`config.mk`:
```
export PLATFORM = ihp-sg13g2
export DESIGN_NAME = packet_buf_ring
export DESIGN_NICKNAME = d
export VERILOG_FILES = /design/src/rtl/bpf_pkg.sv /design/src/rtl/ring_ptr.sv /design/src/rtl/packet_buf_ring.sv
export SDC_FILE = /design/constraint.sdc
export NUM_CORES = 1
export LEC_CHECK = 0
export BUFFER_PORTS_ARGS = -buffer_cell sg13g2_buf_2
export CELL_PAD_IN_SITES_DETAIL_PLACEMENT = 1
export CELL_PAD_IN_SITES_GLOBAL_PLACEMENT = 2
export CORE_MARGIN = 25
export CORE_UTILIZATION = 38
export DETAILED_ROUTE_END_ITERATION = 8
export PLACE_DENSITY_LB_ADDON = 0.3
export RECOVER_POWER = 25
export SYNTH_ARGS = -nofsm -noshare
export SYNTH_HDL_FRONTEND = slang
export SYNTH_HIERARCHICAL = 1
export SYNTH_SLANG_ARGS = --single-unit
```
`constraint.sdc`:
```
create_clock -name clk -period 1.48 [get_ports clk]
set_input_delay 0.222 -clock clk [delete_from_list [all_inputs] [get_ports clk]]
set_output_delay 0.222 -clock clk [all_outputs]
set_load 0.01 [all_outputs]
```
`src/rtl/bpf_pkg.sv`:
```
// Shared types and widths for the BPF packet path: buffer lifecycle states and the
// accepted-length width derived from the packet memory byte address.
package bpf_pkg;

    localparam int unsigned PACKET_BYTE_ADDR_WIDTH = 12;
    localparam int unsigned PLEN_W = PACKET_BYTE_ADDR_WIDTH + 1;

    typedef enum logic [1:0] {
        EMPTY    = 2'd0,
        FILLED   = 2'd1,
        ACCEPTED = 2'd2,
        REJECTED = 2'd3
    } buf_state_t;

endpackage

```
`src/rtl/ring_ptr.sv`:
```
// Modulo-N ring pointer: advances by one on adv and wraps from N-1 back to 0.
module ring_ptr #(
    parameter int unsigned N = 3
) (
    input  logic                 clk,
    input  logic                 rst,
    input  logic                 adv,
    output logic [$clog2(N)-1:0] ptr
);

    localparam int unsigned W = $clog2(N);
    localparam logic [W-1:0] LAST = W'(N - 1);

    logic [W-1:0] ptr_q;

    always_ff @(posedge clk) begin
        if (!rst) begin
            ptr_q <= '0;
        end else if (adv) begin
            ptr_q <= (ptr_q == LAST) ? '0 : ptr_q + W'(1);
        end
    end

    assign ptr = ptr_q;

endmodule

```
`src/rtl/packet_buf_ring.sv`:
```
// N-way packet buffer ring: each buffer cycles snooper fill -> CPU filter -> forwarder drain,
// in strict ring order, with rejected buffers recycled without forwarder involvement.
module packet_buf_ring
    import bpf_pkg::*;
#(
    parameter  int unsigned N_BUFS     = 3,
    parameter  int unsigned PLEN_WIDTH = PLEN_W,
    parameter  int unsigned CNT_WIDTH  = 16,
    localparam int unsigned SELW       = $clog2(N_BUFS)
) (
    input  logic                  clk,
    input  logic                  rst,
    input  logic                  snooper_done,
    output logic                  ready_for_snooper,
    output logic [SELW-1:0]       snooper_sel,
    output logic                  ready_for_cpu,
    output logic [SELW-1:0]       cpu_sel,
    input  logic                  cpu_acc,
    input  logic                  cpu_rej,
    input  logic [PLEN_WIDTH-1:0] cpu_len,
    output logic                  ready_for_forwarder,
    output logic [SELW-1:0]       forwarder_sel,
    output logic [PLEN_WIDTH-1:0] forwarder_len,
    input  logic                  forwarder_done,
    output logic [SELW:0]         occupancy,
    output logic [CNT_WIDTH-1:0]  drop_count,
    output logic [CNT_WIDTH-1:0]  rej_count,
    output logic                  proto_err
);

    buf_state_t            state_q [N_BUFS];
    buf_state_t            state_d [N_BUFS];
    logic [PLEN_WIDTH-1:0] len_q   [N_BUFS];
    logic [PLEN_WIDTH-1:0] len_d   [N_BUFS];

    logic [SELW:0]        occ_q, occ_d;
    logic [CNT_WIDTH-1:0] drop_q, rej_q;
    logic                 proto_q;

    logic [SELW-1:0] sn_ptr, cpu_ptr, fwd_ptr;
    logic            sn_go, drop_ev, cpu_go, rej_ev, fwd_free, fwd_go;

    assign ready_for_snooper   = rst && (state_q[sn_ptr] == EMPTY);
    assign ready_for_cpu       = rst && (state_q[cpu_ptr] == FILLED);
    assign ready_for_forwarder = rst && (state_q[fwd_ptr] == ACCEPTED);

    assign sn_go    = snooper_done && ready_for_snooper;
    assign drop_ev  = snooper_done && !ready_for_snooper;
    assign cpu_go   = (cpu_acc || cpu_rej) && ready_for_cpu;
    // A simultaneous acc+rej resolves to reject.
    assign rej_ev   = cpu_go && cpu_rej;
    assign fwd_free = rst && (state_q[fwd_ptr] == REJECTED);
    assign fwd_go   = fwd_free || (forwarder_done && ready_for_forwarder);

    ring_ptr #(.N(N_BUFS)) u_sn_ptr  (.clk(clk), .rst(rst), .adv(sn_go),  .ptr(sn_ptr));
    ring_ptr #(.N(N_BUFS)) u_cpu_ptr (.clk(clk), .rst(rst), .adv(cpu_go), .ptr(cpu_ptr));
    ring_ptr #(.N(N_BUFS)) u_fwd_ptr (.clk(clk), .rst(rst), .adv(fwd_go), .ptr(fwd_ptr));

    // Agents sharing a buffer index never both act: each one requires a distinct state there.
    always_comb begin
        for (int unsigned i = 0; i < N_BUFS; i++) begin
            state_d[i] = state_q[i];
            len_d[i]   = len_q[i];
        end
        if (sn_go) begin
            state_d[sn_ptr] = FILLED;
        end
        if (cpu_go) begin
            if (cpu_rej) begin
                state_d[cpu_ptr] = REJECTED;
            end else begin
                state_d[cpu_ptr] = ACCEPTED;
                len_d[cpu_ptr]   = cpu_len;
            end
        end
        if (fwd_go) begin
            state_d[fwd_ptr] = EMPTY;
        end
    end

    always_comb begin
        occ_d = occ_q;
        case ({sn_go, fwd_go})
            2'b10:   occ_d = occ_q + (SELW + 1)'(1);
            2'b01:   occ_d = occ_q - (SELW + 1)'(1);
            default: occ_d = occ_q;
        endcase
    end

    always_ff @(posedge clk) begin
        if (!rst) begin
            for (int unsigned i = 0; i < N_BUFS; i++) begin
                state_q[i] <= EMPTY;
                len_q[i]   <= '0;
            end
            occ_q   <= '0;
            drop_q  <= '0;
            rej_q   <= '0;
            proto_q <= 1'b0;
        end else begin
            for (int unsigned i = 0; i < N_BUFS; i++) begin
                state_q[i] <= state_d[i];
                len_q[i]   <= len_d[i];
            end
            occ_q <= occ_d;
            if (drop_ev && (drop_q != '1)) begin
                drop_q <= drop_q + CNT_WIDTH'(1);
            end
            if (rej_ev && (rej_q != '1)) begin
                rej_q <= rej_q + CNT_WIDTH'(1);
            end
            if (cpu_acc && cpu_rej) begin
                proto_q <= 1'b1;
            end
        end
    end

    assign snooper_sel   = sn_ptr;
    assign cpu_sel       = cpu_ptr;
    assign forwarder_sel = fwd_ptr;
    assign forwarder_len = len_q[fwd_ptr];
    assign occupancy     = occ_q;
    assign drop_count    = drop_q;
    assign rej_count     = rej_q;
    assign proto_err     = proto_q;

endmodule

```
# Yosys cells after proc, flatten, opt, wreduce, memory -nomap -nowiden
# Memory sizes are Yosys's and may differ from the RTL's. A register that Yosys moved wholly into a read port is not among the register bits.
# Cells that the tools add are included.
classes:
  reduce_logical: 20
  bitwise: 18
  eq_ne: 10
  n_addsub: 7
  n_lt_le_gt_ge: 6
  n_mux: 35
op_table:
  columns: ["cell", "n"]
  rows:
  - ["39-bit two-way mux", 2]
  - ["13-bit two-way mux", 4]
  - ["39-bit bitwise mux", 1]
  - ["2-bit two-way mux", 17]
  - ["16-bit by 1-bit adder with 16-bit output, second input constant", 2]
  - ["16-bit inequality test, second input constant", 2]
  - ["13-bit demux with 2-bit select", 1]
  - ["6-bit two-way mux", 4]
  - ["1-bit logical AND", 15]
  - ["2-bit demux with 2-bit select", 3]
  - ["2-bit equality test, second input constant", 6]
  - ["3-bit greater-or-equal comparator, second input constant", 3]
  - ["3-bit by 1-bit less-than comparator with 1-bit output, second input constant", 3]
  - ["2-bit NOT with 3-bit output", 3]
  - ["2-bit by 1-bit adder with 2-bit output, second input constant", 3]
  - ["3-bit bitwise AND", 2]
  - ["6-bit bitwise AND", 1]
  - ["3-bit NOT", 2]
  - ["6-bit NOT", 1]
  - ["1-bit OR", 6]
  - ["3-bit OR", 2]
  - ["6-bit OR", 1]
  - ["3-bit one-hot mux with 2 select lines", 1]
  - ["2-bit by 1-bit equality test with 1-bit output, second input constant", 2]
  - ["7 further kinds", 9]
word_totals:
  memories: 2
  output_inout_bits: 58
  word_cells: 105
  ff_bits: 42
  input_bits: 19
  ramBits: 45
memory_table:
  columns: ["name", "depth", "width", "read_ports", "rd_ports_with_merged_regs", "write_ports", "line_no", "source"]
  rows:
  - ["len_q", 3, 13, 4, 1, 3, "packet_buf_ring.sv:33", "logic [PLEN_WIDTH-1:0] len_q [N_BUFS];"]
  - ["state_q", 3, 2, 6, 3, 3, "packet_buf_ring.sv:31", "buf_state_t state_q [N_BUFS];"]

# Longest topological paths before layout
# Gate-level depths: netlist of the first run.
depth:
  depth_word: 14
  ltp_mapped: 8
  ltp_nobuf: 6

# Hierarchy
# The synthesis of the first run kept the hierarchy.
by_module_without_submodules:
  columns: ["mod", "instances", "area_per_inst_um2", "cells_each", "seq_area_each_um2"]
  rows:
  - ["packet_buf_ring", 1, 8300.7, 526, 3968.1]
  - ["ring_ptr", 3, 174.2, 10, 98.0]

# Worst setup path after synthesis of the first run
# No wires, ideal clock.
synth_timing:
  path_type: "register to register"
  from: "reg drop_q[0], in the netlist drop_count[0]"
  to: "reg drop_q[9], in the netlist drop_count[9]"
  arrival_time_ns: 1.160
  period_less_slack_ns: 1.285
  setup_ns: 0.124
  n_path_buf: 3
  t_required_ns: 1.356
  stages_incl_launch_ff: 9
  slack_ns: 0.195
  cell_sequence: "dfrbpq_1 > nand4_1 > buf_4 > nor4_2 > a221oi_1 > buf_4 > buf_16 > a21o_1 > a21oi_2"
synth_via:
  elab_chain_cells: 2
  word_cells_on_any_way: 3
  cone_classes: "add/sub (1); eq/ne (1); reduce/logical (1)"
synth_rtl:
  columns: ["element", "line_no", "source"]
  rows:
  - ["start: declaration", "packet_buf_ring.sv:37", "logic [CNT_WIDTH-1:0] drop_q, rej_q;"]
  - ["start signal: assignment", "packet_buf_ring.sv:107", "drop_q <= drop_q + CNT_WIDTH'(1);"]
  - ["branches (longest 2 deep; another with 16-bit by 1-bit adder with 16-bit output)", null, null]
# Parallel ways; which one is timed is not known.
# A chain may end at the register's enable or synchronous reset.

==> results of run 1 <==
layer usage:
layer | track usage [%] | share of wire (%) | vias up
Metal4 | 0 | 1.1 | 0
Metal1 | - | - | 2297
Metal2 | 16.0 | 54 | 1881
Metal5 | 0 | 0 | -
Metal3 | 10.6 | 45 | 40
per-stage QoR:
step                std cells  area, um2  setup WS [ns]  power [mW]
finish                    766      11000         0.0608        5.95
global route              766      11000        -0.0715        6.12
CTS                       764      11000       0.000296        6.00
detailed placement        736      10200         0.0650        3.57
global placement          736      10200         0.0477        3.56
floorplan                 639       9430          0.195        3.46
flip-flops by register name, summed over array words and instances (netlist names):
register	flops
len_q	39
drop_count	16
rej_count	16
state_q	6
occupancy	3
u_cpu_ptr/ptr	2
u_fwd_ptr/ptr	2
u_sn_ptr/ptr	2
proto_err	1
layout make-up:
class	count	area share [%]
Sequential cell	87	38.8
Multi-Input combinational cell	396	36.3
Timing Repair Buffer	137	10.2
Clock buffer	17	6.80
Tie cell	87	5.73
Inverter	33	1.78
Clock inverter	9	0.444
layout by cell type (no fill, tap or decap), types with 16 or more instances in the layout:
master           instances
sg13g2_tiehi            87
sg13g2_dfrbpq_1         80
sg13g2_buf_1            79
sg13g2_a21oi_1          60
sg13g2_buf_2            54
sg13g2_nand2_1          50
sg13g2_inv_1            37
sg13g2_and2_1           36
sg13g2_nand2b_1         34
sg13g2_mux2_1           30
sg13g2_nor2_1           26
sg13g2_nand3_1          23
sg13g2_o21ai_1          22
sg13g2_nor2b_1          18
sg13g2_nor3_1           17
sg13g2_buf_16           16
worst register-to-register path: stages (launching register included):
cell             delay [ns]
sg13g2_dfrbpq_1        0.23
sg13g2_buf_1           0.16
sg13g2_mux2_1          0.20
sg13g2_nand2_1         0.05
sg13g2_a21o_1          0.16
sg13g2_inv_2           0.11
sg13g2_mux2_1          0.17
sg13g2_mux2_1          0.16
cell usage after synthesis:
master / instances / area (um2)
sg13g2_nand4_1: 14 / 152
sg13g2_nand2b_1: 35 / 318
sg13g2_buf_4: 4 / 58.1
sg13g2_nor2b_1: 21 / 191
sg13g2_nor3_1: 17 / 154
sg13g2_a221oi_1: 9 / 131
sg13g2_dfrbpq_1: 87 / 4260
sg13g2_a22oi_1: 4 / 43.4
sg13g2_buf_8: 1 / 23.6
sg13g2_a21o_1: 14 / 178
sg13g2_nor4_2: 1 / 21.8
sg13g2_and4_1: 6 / 87.1
sg13g2_buf_16: 1 / 45.4
sg13g2_inv_2: 3 / 21.8
sg13g2_or2_1: 4 / 36.3
sg13g2_buf_1: 22 / 160
sg13g2_and3_1: 4 / 50.8
sg13g2_a21oi_2: 3 / 43.5
sg13g2_a21oi_1: 60 / 544
sg13g2_mux2_1: 30 / 544
sg13g2_and2_1: 37 / 336
sg13g2_nor2_1: 26 / 189
sg13g2_buf_2: 8 / 72.6
sg13g2_nor4_1: 5 / 54.4
sg13g2_xnor2_1: 1 / 14.5
sg13g2_or2_2: 1 / 10.9
sg13g2_nand3_1: 23 / 209
sg13g2_inv_4: 1 / 10.9
sg13g2_o21ai_1: 22 / 200
sg13g2_nand2_1: 50 / 363
sg13g2_tiehi: 4 / 29.0
sg13g2_nand3b_1: 8 / 102
sg13g2_nor2_2: 1 / 10.9
sg13g2_inv_1: 29 / 158
final timing paths:
path,end,slack [ns],startpoint,cells past startpoint
min,len_q[1][6],0.11,cpu_len[6],3
min reg2reg,proto_err,0.28,proto_err,2
max,ready_for_forwarder,0.06,u_fwd_ptr/ptr[0],4
max reg2reg,occupancy[1],0.13,u_fwd_ptr/ptr[0],7
report_power, final:
group / switching [mW] / internal, mW
Clock: 0.775 / 1.64
Combinational: 0.180 / 0.101
Sequential: 0.0274 / 3.23
Total: 0.983 / 4.97
kinds of logic (layout without fill, tap and decap cells):
| family | count (synthesis) | in the layout | share of synthesized area [%] |
|---|---|---|---|
| compound gates | 112 | 112 | 12.9 |
| xor+xnor | 1 | 1 | 0.165 |
| buf+inv | 69 | 196 | 6.23 |
| flops | 87 | 87 | 48.3 |
| mux | 30 | 30 | 6.17 |
| other cells | 4 | 87 | 0.329 |
| simple gates | 253 | 253 | 25.9 |
timing repair:
| action | in CTS | in global routing |
|---|---|---|
| pin swaps | 1 | 4 |
| endpoints found under the setup margin | 12 | 24 |
| gates resized for setup | 6 | 20 |
| setup buffers | 2 | 2 |
==> results_dict.tcl, run 1 <==
set metrics [dict create \
    routed_via_density 5.51 \
    violations "fanout limit" \
    timing.critical_path.fanout_max 5 \
    status "complete, but fails checks" \
    ir_drop_mv 13.7 \
    fp.dieH_um 202 \
    chipWidth_um 202 \
    crit_path_max_incr_delay_ns 0.23 \
    p_leak_nw 687 \
    postRouteAntennaNets 0 \
    timing.final.max_slew_violations 0 \
    path_delay_family "buffers and inverters" \
    grt_start_max_net_pins 17 \
    cts_htree_levels 4 \
    grt_setup_unrepaired "yes" \
    netlist_instances 556 \
    metal3_length_um 8880 \
    cts.clk_slew.worst_paths_ns 0.03 \
    io-pin-count 77 \
    power_density_mw_per_mm2 540 \
    critPathSlowestCell "sg13g2_dfrbpq_1" \
    finalHoldViolations 0 \
    n_taps 0 \
    drtIter0Drc 181 \
    clock-skew-final_ns 0.00458 \
    coreArea_mm2 0.0224 \
    slew_headroom_pct 89.2 \
    clock_tree_from_tritoncts "built" \
    placement.io_buffers 76 \
    syn2layout_area_growth_pct 24.9 \
    multiInputGateArea_mm2 0.00400 \
    route.vias.total 4218 \
    holdWs_ns 0.112 \
    synth_cell_types 34 \
    grt_pass1_vias 4595 \
    mappedNetlistArea_mm2 0.00882 \
    global_route.usage.total_pct 6.49 \
    grt_antenna_before_repair 0 \
    cts_buffer_depth 2 \
    synth.yosys.warnings 8 \
    timing.final.crit_period_ns 1.42 \
    clock_tree_root "sg13g2_buf_8" \
    worstHoldPathType "in2reg" \
    design.final.nets 778 \
    drt-total-wl_um 19900 \
    first_pass_iters 4 \
    postLayoutCoreUtil_pct 49.3 \
    critical_path_class "reg2out" \
    area.sequential_mm2 0.00427 \
    number_of_fill_cells 1572 \
    metal2_routed_length_um 10800 \
    gr-total-overflow 0 \
    clk_latency_ns 0.30 \
    remaining_drc_errors 0 \
    finalWeightedCongestion 0.503 \
    data_arrival_at_the_endpoint_of_the_critical_path_ns 1.20 \
    synth_seq_area_share_pct 48.3 \
    synth.ff_latch_count 87 \
    final.setup.tns_ns 0 \
    cts_num_sinks 87 \
    start_kind "register" \
    initial_utilization_pct 39.5 \
    post-dp-hpwl_um 15700 \
    post_drt_wl_per_cell_um 26.0 \
    chain_of_cells_forming_the_critical_path "buf_1, mux2_1, a221oi_1, buf_2" \
    rows 39 \
    max_fanout_violation_count 1 \
    wl_metal4_um 220 \
    fp.dieArea_mm2 0.0410 \
    required_ns 1.26 \
    worst_setup_path_end_kind "primary output" \
    timing.fmax_ghz 0.705 \
    synthesis.area_per_instance_um2 15.9 \
    setup_violations 0 \
    first_pass_grt_wire_length_um 31300 \
    layout-drive-gt1-share_pct 12.8 \
    max_cap_violations 0 \
    n_antenna_cell 0 \
    cts-buffers-inserted 17 \
    ctsHoldBuffers 0 \
    worst-path-buf-inv 2 \
    timing.final.crit_share_pct 95.9 \
    tightest_slew_ns 0.270 \
]
Note: power is estimated with default switching activity, not from simulation.
==> inputs of run 2 (changes only) <==
--- a/config.mk
+++ b/config.mk
@@ -12,7 +12,6 @@
 export CORE_UTILIZATION = 38
 export DETAILED_ROUTE_END_ITERATION = 8
 export PLACE_DENSITY_LB_ADDON = 0.3
-export RECOVER_POWER = 25
 export SYNTH_ARGS = -nofsm -noshare
 export SYNTH_HDL_FRONTEND = slang
 export SYNTH_HIERARCHICAL = 1
==> run 2 against run 1 <==
The run still ends with fanout limit unresolved; sequential power is essentially flat; combinational power grew 1%; register-to-register slack is essentially flat; total power is essentially flat; critical path type unchanged; largest power group unchanged.
==> results_dict.tcl, run 2 (synthesized netlist as in run 1, its figures left out) <==
set metrics [dict create \
    status "complete, but fails checks" \
    violations "fanout limit" \
    worst_setup_path_end_kind "primary output" \
    n_taps 0 \
    chain_of_cells_forming_the_critical_path "buf_1, mux2_1, a221oi_1, buf_2" \
    layout-drive-gt1-share_pct 17.2 \
    syn2layout_area_growth_pct 25.6 \
    timing.fmax_ghz 0.705 \
    grt_pass1_vias 4595 \
    metal3_length_um 8860 \
    placement.io_buffers 76 \
    flip_flop_count_of_the_largest_register_all_copies_and_words_added 39 \
    chipWidth_um 202 \
    n_antenna_cell 0 \
    rows 39 \
    cts.clk_slew.worst_paths_ns 0.03 \
    grt_antenna_before_repair 0 \
    data_arrival_at_the_endpoint_of_the_critical_path_ns 1.20 \
    timing.final.max_slew_violations 0 \
    route.vias.total 4218 \
    grt_setup_unrepaired "yes" \
    final.setup.tns_ns 0 \
    routed_via_density 5.51 \
    gr-total-overflow 0 \
    worstHoldPathType "in2reg" \
    first_pass_iters 4 \
    cts-buffers-inserted 17 \
    ctsHoldBuffers 0 \
    timing.final.crit_share_pct 95.9 \
    crit_path_max_incr_delay_ns 0.23 \
    coreArea_mm2 0.0224 \
    timing.critical_path.fanout_max 5 \
    top_signal_layer_used "Metal4" \
    layout.cells.most_common_list "sg13g2_buf_2, sg13g2_tiehi, sg13g2_dfrbpq_1" \
    initial_utilization_pct 39.5 \
    clock_tree_root "sg13g2_buf_8" \
    setup_violations 0 \
    tightest_slew_ns 0.271 \
    max_cap_violations 0 \
    finalWeightedCongestion 0.503 \
    cts_num_sinks 87 \
    registers.top_by_ff_count "len_q" \
    p_leak_nw 686 \
    path_delay_family "buffers and inverters" \
    worst-path-buf-inv 2 \
    fp.dieArea_mm2 0.0410 \
    remaining_drc_errors 0 \
    global_route.usage.total_pct 6.49 \
    grt_start_max_net_pins 17 \
    start_kind "register" \
    drt-total-wl_um 19900 \
    cts_buffer_depth 2 \
    metal2_routed_length_um 10800 \
    clk_latency_ns 0.30 \
    wl_metal4_um 199 \
    io-pin-count 77 \
    stdcell_area_mm2 0.0111 \
    fp.dieH_um 202 \
    postRouteAntennaNets 0 \
    finalHoldViolations 0 \
    critPathSlowestCell "sg13g2_dfrbpq_1" \
    drtIter0Drc 172 \
    post-dp-hpwl_um 15700 \
    clock_tree_from_tritoncts "built" \
    slew_headroom_pct 89.2 \
    power_density_mw_per_mm2 538 \
    timing.final.crit_period_ns 1.42 \
    final.setup.worst_slack_ns 0.0608 \
    most_common_cell_after_layout_fill_and_taps_aside "sg13g2_buf_2" \
    max_fanout_violation_count 1 \
    post_drt_wl_per_cell_um 25.9 \
    clock-skew-final_ns 0.00454 \
    required_ns 1.26 \
    placed_cell_area_mm2 0.0102 \
    first_pass_grt_wire_length_um 31300 \
    ir_drop_mv 13.7 \
    critical_path_class "reg2out" \
    design.final.nets 778 \
    dpl_worst_slack_ns 0.0650 \
    cts_htree_levels 4 \
]
-- run 2: area by class of cell --
class | count | area (um2)
Clock buffer | 17 | 749
Clock inverter | 9 | 49.0
Fill cell | 1571 | 11300
Inverter | 33 | 196
Multi-Input combinational cell | 396 | 4000
Sequential cell | 87 | 4270
Tie cell | 87 | 631
Timing Repair Buffer | 137 | 1180
-- run 2: final timing paths --
kind                         end              from  slack (ns)  cells after the start
min reg2reg            proto_err         proto_err        0.29                      2
min                  len_q[1][6]        cpu_len[6]        0.11                      3
max reg2reg         occupancy[1]  u_fwd_ptr/ptr[0]        0.13                      7
max          ready_for_forwarder  u_fwd_ptr/ptr[0]        0.06                      4
-- run 2: per-stage QoR --
step                      total power, mW  std cells  hold slack (ns)  utilization [%]
after detailed placement             3.57        736            0.278             45.6
final                                5.96        766            0.112             49.6
after global placement               3.56        736            0.275             45.6
after CTS                            6.00        764           0.0931             49.3
after global routing                 6.12        766           0.0975             49.6
after floorplan                      3.46        639            0.281                -
-- run 2: tightest hold or removal path: stages --
cell	delay [ns]
sg13g2_buf_2	0.07
sg13g2_nand2_1	0.03
sg13g2_a21oi_1	0.05
-- run 2: repair_timing --
item | in CTS | in global routing
endpoints found under the setup margin | 12 | 24
setup buffers | 2 | 2
pin swaps | 1 | 4
resized for setup | 6 | 20
-- run 2: layer usage --
layer,GRT usage (%),vias up
Metal2,16.0,1883
Metal1,-,2299
Metal3,10.6,36
Metal4,0,0
Metal5,0,-
-- run 2: power breakdown --
group          internal (mW)  switching (mW)
clock network           1.64           0.777
registers               3.23          0.0268
logic                  0.106           0.180
==> inputs of run 3 (changes only) <==
--- a/config.mk
+++ b/config.mk
@@ -11,6 +11,7 @@
 export CORE_MARGIN = 25
 export CORE_UTILIZATION = 38
 export DETAILED_ROUTE_END_ITERATION = 8
+export GPL_TIMING_DRIVEN = 0
 export PLACE_DENSITY_LB_ADDON = 0.3
 export SYNTH_ARGS = -nofsm -noshare
 export SYNTH_HDL_FRONTEND = slang
==> run 3 against run 2 <==
The flow still finishes with violations (fanout limit); combinational power grew 26%; via count grew 7.4%; clock skew shrank 0.0017 ns.
==> results_dict.tcl, run 3 (synthesized netlist as in run 1, its figures left out) <==
set metrics [dict create \
    status "complete, but fails checks" \
    violations "fanout limit" \
    coreArea_mm2 0.0224 \
    first_pass_iters 4 \
    ctsHoldBuffers 0 \
    metal3_length_um 9590 \
    grt_start_max_net_pins 17 \
    io-pin-count 77 \
    dp_cells 747 \
    metal2_routed_length_um 13100 \
    finalWeightedCongestion 0.503 \
    stdcell_area_mm2 0.0119 \
    route.vias.total 4532 \
    grt_antenna_before_repair 0 \
    clock_tree_root "sg13g2_buf_8" \
    clock_tree_from_tritoncts "built" \
    drtIter0Drc 287 \
    postLayoutCoreUtil_pct 53.3 \
    worst_setup_path_startpoint "u_cpu_ptr/ptr[1]" \
    start_kind "register" \
    grt_pass1_vias 4724 \
    rows 39 \
    registers.top_by_ff_count "len_q" \
    most_common_cell_after_layout_fill_and_taps_aside "sg13g2_buf_2" \
    max_cap_violations 0 \
    timing.critical_path.fanout_max 8 \
    hold_path.startpoint "cpu_len[11]" \
    groute.layer.metal3.usage_pct 11.1 \
    regToRegStartpoint "u_cpu_ptr/ptr[1]" \
    timing.final.crit_period_ns 1.43 \
    fp.dieArea_mm2 0.0410 \
    cts_htree_levels 4 \
    chipWidth_um 202 \
    tightest_slew_ns 0.358 \
    required_ns 1.65 \
    placement.io_buffers 75 \
    final-instance-count-excl-fill 807 \
    finalHoldViolations 0 \
    gr-total-overflow 0 \
    timing.fmax_ghz 0.699 \
    timing.final.crit_share_pct 96.6 \
    setup_violations 0 \
    post-dp-hpwl_um 17500 \
    design.final.nets 819 \
    initial_utilization_pct 39.5 \
    power_density_mw_per_mm2 506 \
    cts-buffers-inserted 17 \
    final.setup.tns_ns 0 \
    routed_via_density 5.62 \
    final.setup.worst_slack_ns 0.0498 \
    fp.dieH_um 202 \
    cts_num_sinks 87 \
    syn2layout_area_growth_pct 35.1 \
    data_arrival_at_the_endpoint_of_the_critical_path_ns 1.60 \
    first_pass_grt_wire_length_um 34500 \
    timing.final.max_slew_violations 0 \
    postRouteAntennaNets 0 \
    flip_flop_count_of_the_largest_register_all_copies_and_words_added 39 \
    drt-total-wl_um 23100 \
    slew_headroom_pct 85.7 \
    report.power.total_mw 6.03 \
    top_usage_layer "Metal2" \
    worstHoldPathType "in2reg" \
    clock-skew-final_ns 0.00282 \
    placed_cell_area_mm2 0.0103 \
    layout-drive-gt1-share_pct 21.4 \
    holdWs_ns 0.113 \
    ir_drop_mv 9.68 \
    max_fanout_violation_count 1 \
    n_taps 0 \
    wl_metal4_um 473 \
    critical_path_class "reg2reg" \
    n_antenna_cell 0 \
    grt_use_metal2_pct 19.0 \
    layout.cells.most_common_list "sg13g2_buf_2, sg13g2_tiehi, sg13g2_dfrbpq_1" \
    p_leak_nw 647 \
    cts.clk_slew.worst_paths_ns 0.03 \
    cts_buffer_depth 2 \
    post_drt_wl_per_cell_um 28.7 \
    clk_latency_ns 0.30 \
    use_metal4_pct 0.285 \
    remaining_drc_errors 0 \
    worst_setup_path_end_kind "register" \
    dpl_worst_slack_ns -0.742 \
    global_route.usage.total_pct 7.37 \
]
==> run 3: changes by cell type in the layout (fill, tap and decap cells not counted), sizes merged <==
cell  delta
buf     +41
==> run 3: final cells by class <==
type / instances / area, um2
Buffer: 33 / 457
Clock buffer: 17 / 749
Fill cell: 1548 / 10400
Tie cell: 87 / 631
Clock inverter: 9 / 49.0
Inverter: 33 / 207
Sequential cell: 87 / 4280
Multi-Input combinational cell: 396 / 4070
Timing Repair Buffer: 145 / 1480
==> run 3: final timing paths <==
path	end	slack, ns	depth (start not counted)
setup / recovery	len_q[1][10]	0.05	9
hold / removal	len_q[0][11]	0.11	3
setup reg to reg	len_q[1][10]	0.05	9
hold reg to reg	len_q[0][11]	0.30	2
==> run 3: critical path, cell delays in order (launching register included) <==
cell	delay, ns
sg13g2_dfrbpq_2	0.19
sg13g2_buf_8	0.08
sg13g2_nand2b_2	0.12
sg13g2_nor4_1	0.22
sg13g2_buf_2	0.14
sg13g2_buf_2	0.13
sg13g2_buf_2	0.12
sg13g2_buf_4	0.13
sg13g2_nand2b_1	0.09
sg13g2_a21oi_1	0.07
==> run 3: timing repair <==
action	in CTS	in global routing
setup buffers	18	20
resized for setup	71	34
setup endpoints to repair	97	60
cloned	0	0
pin swaps	8	13
==> run 3: routing by layer <==
layer / vias up / part of all wire [%]
Metal2: 2082 / 57
Metal4: 0 / 2.0
Metal3: 67 / 41
Metal1: 2383 / -
Metal5: - / 0
==> run 3: power breakdown <==
part / internal (mW) / switching (mW)
logic: 0.151 / 0.211
clock network: 1.64 / 0.770
registers: 3.23 / 0.0262
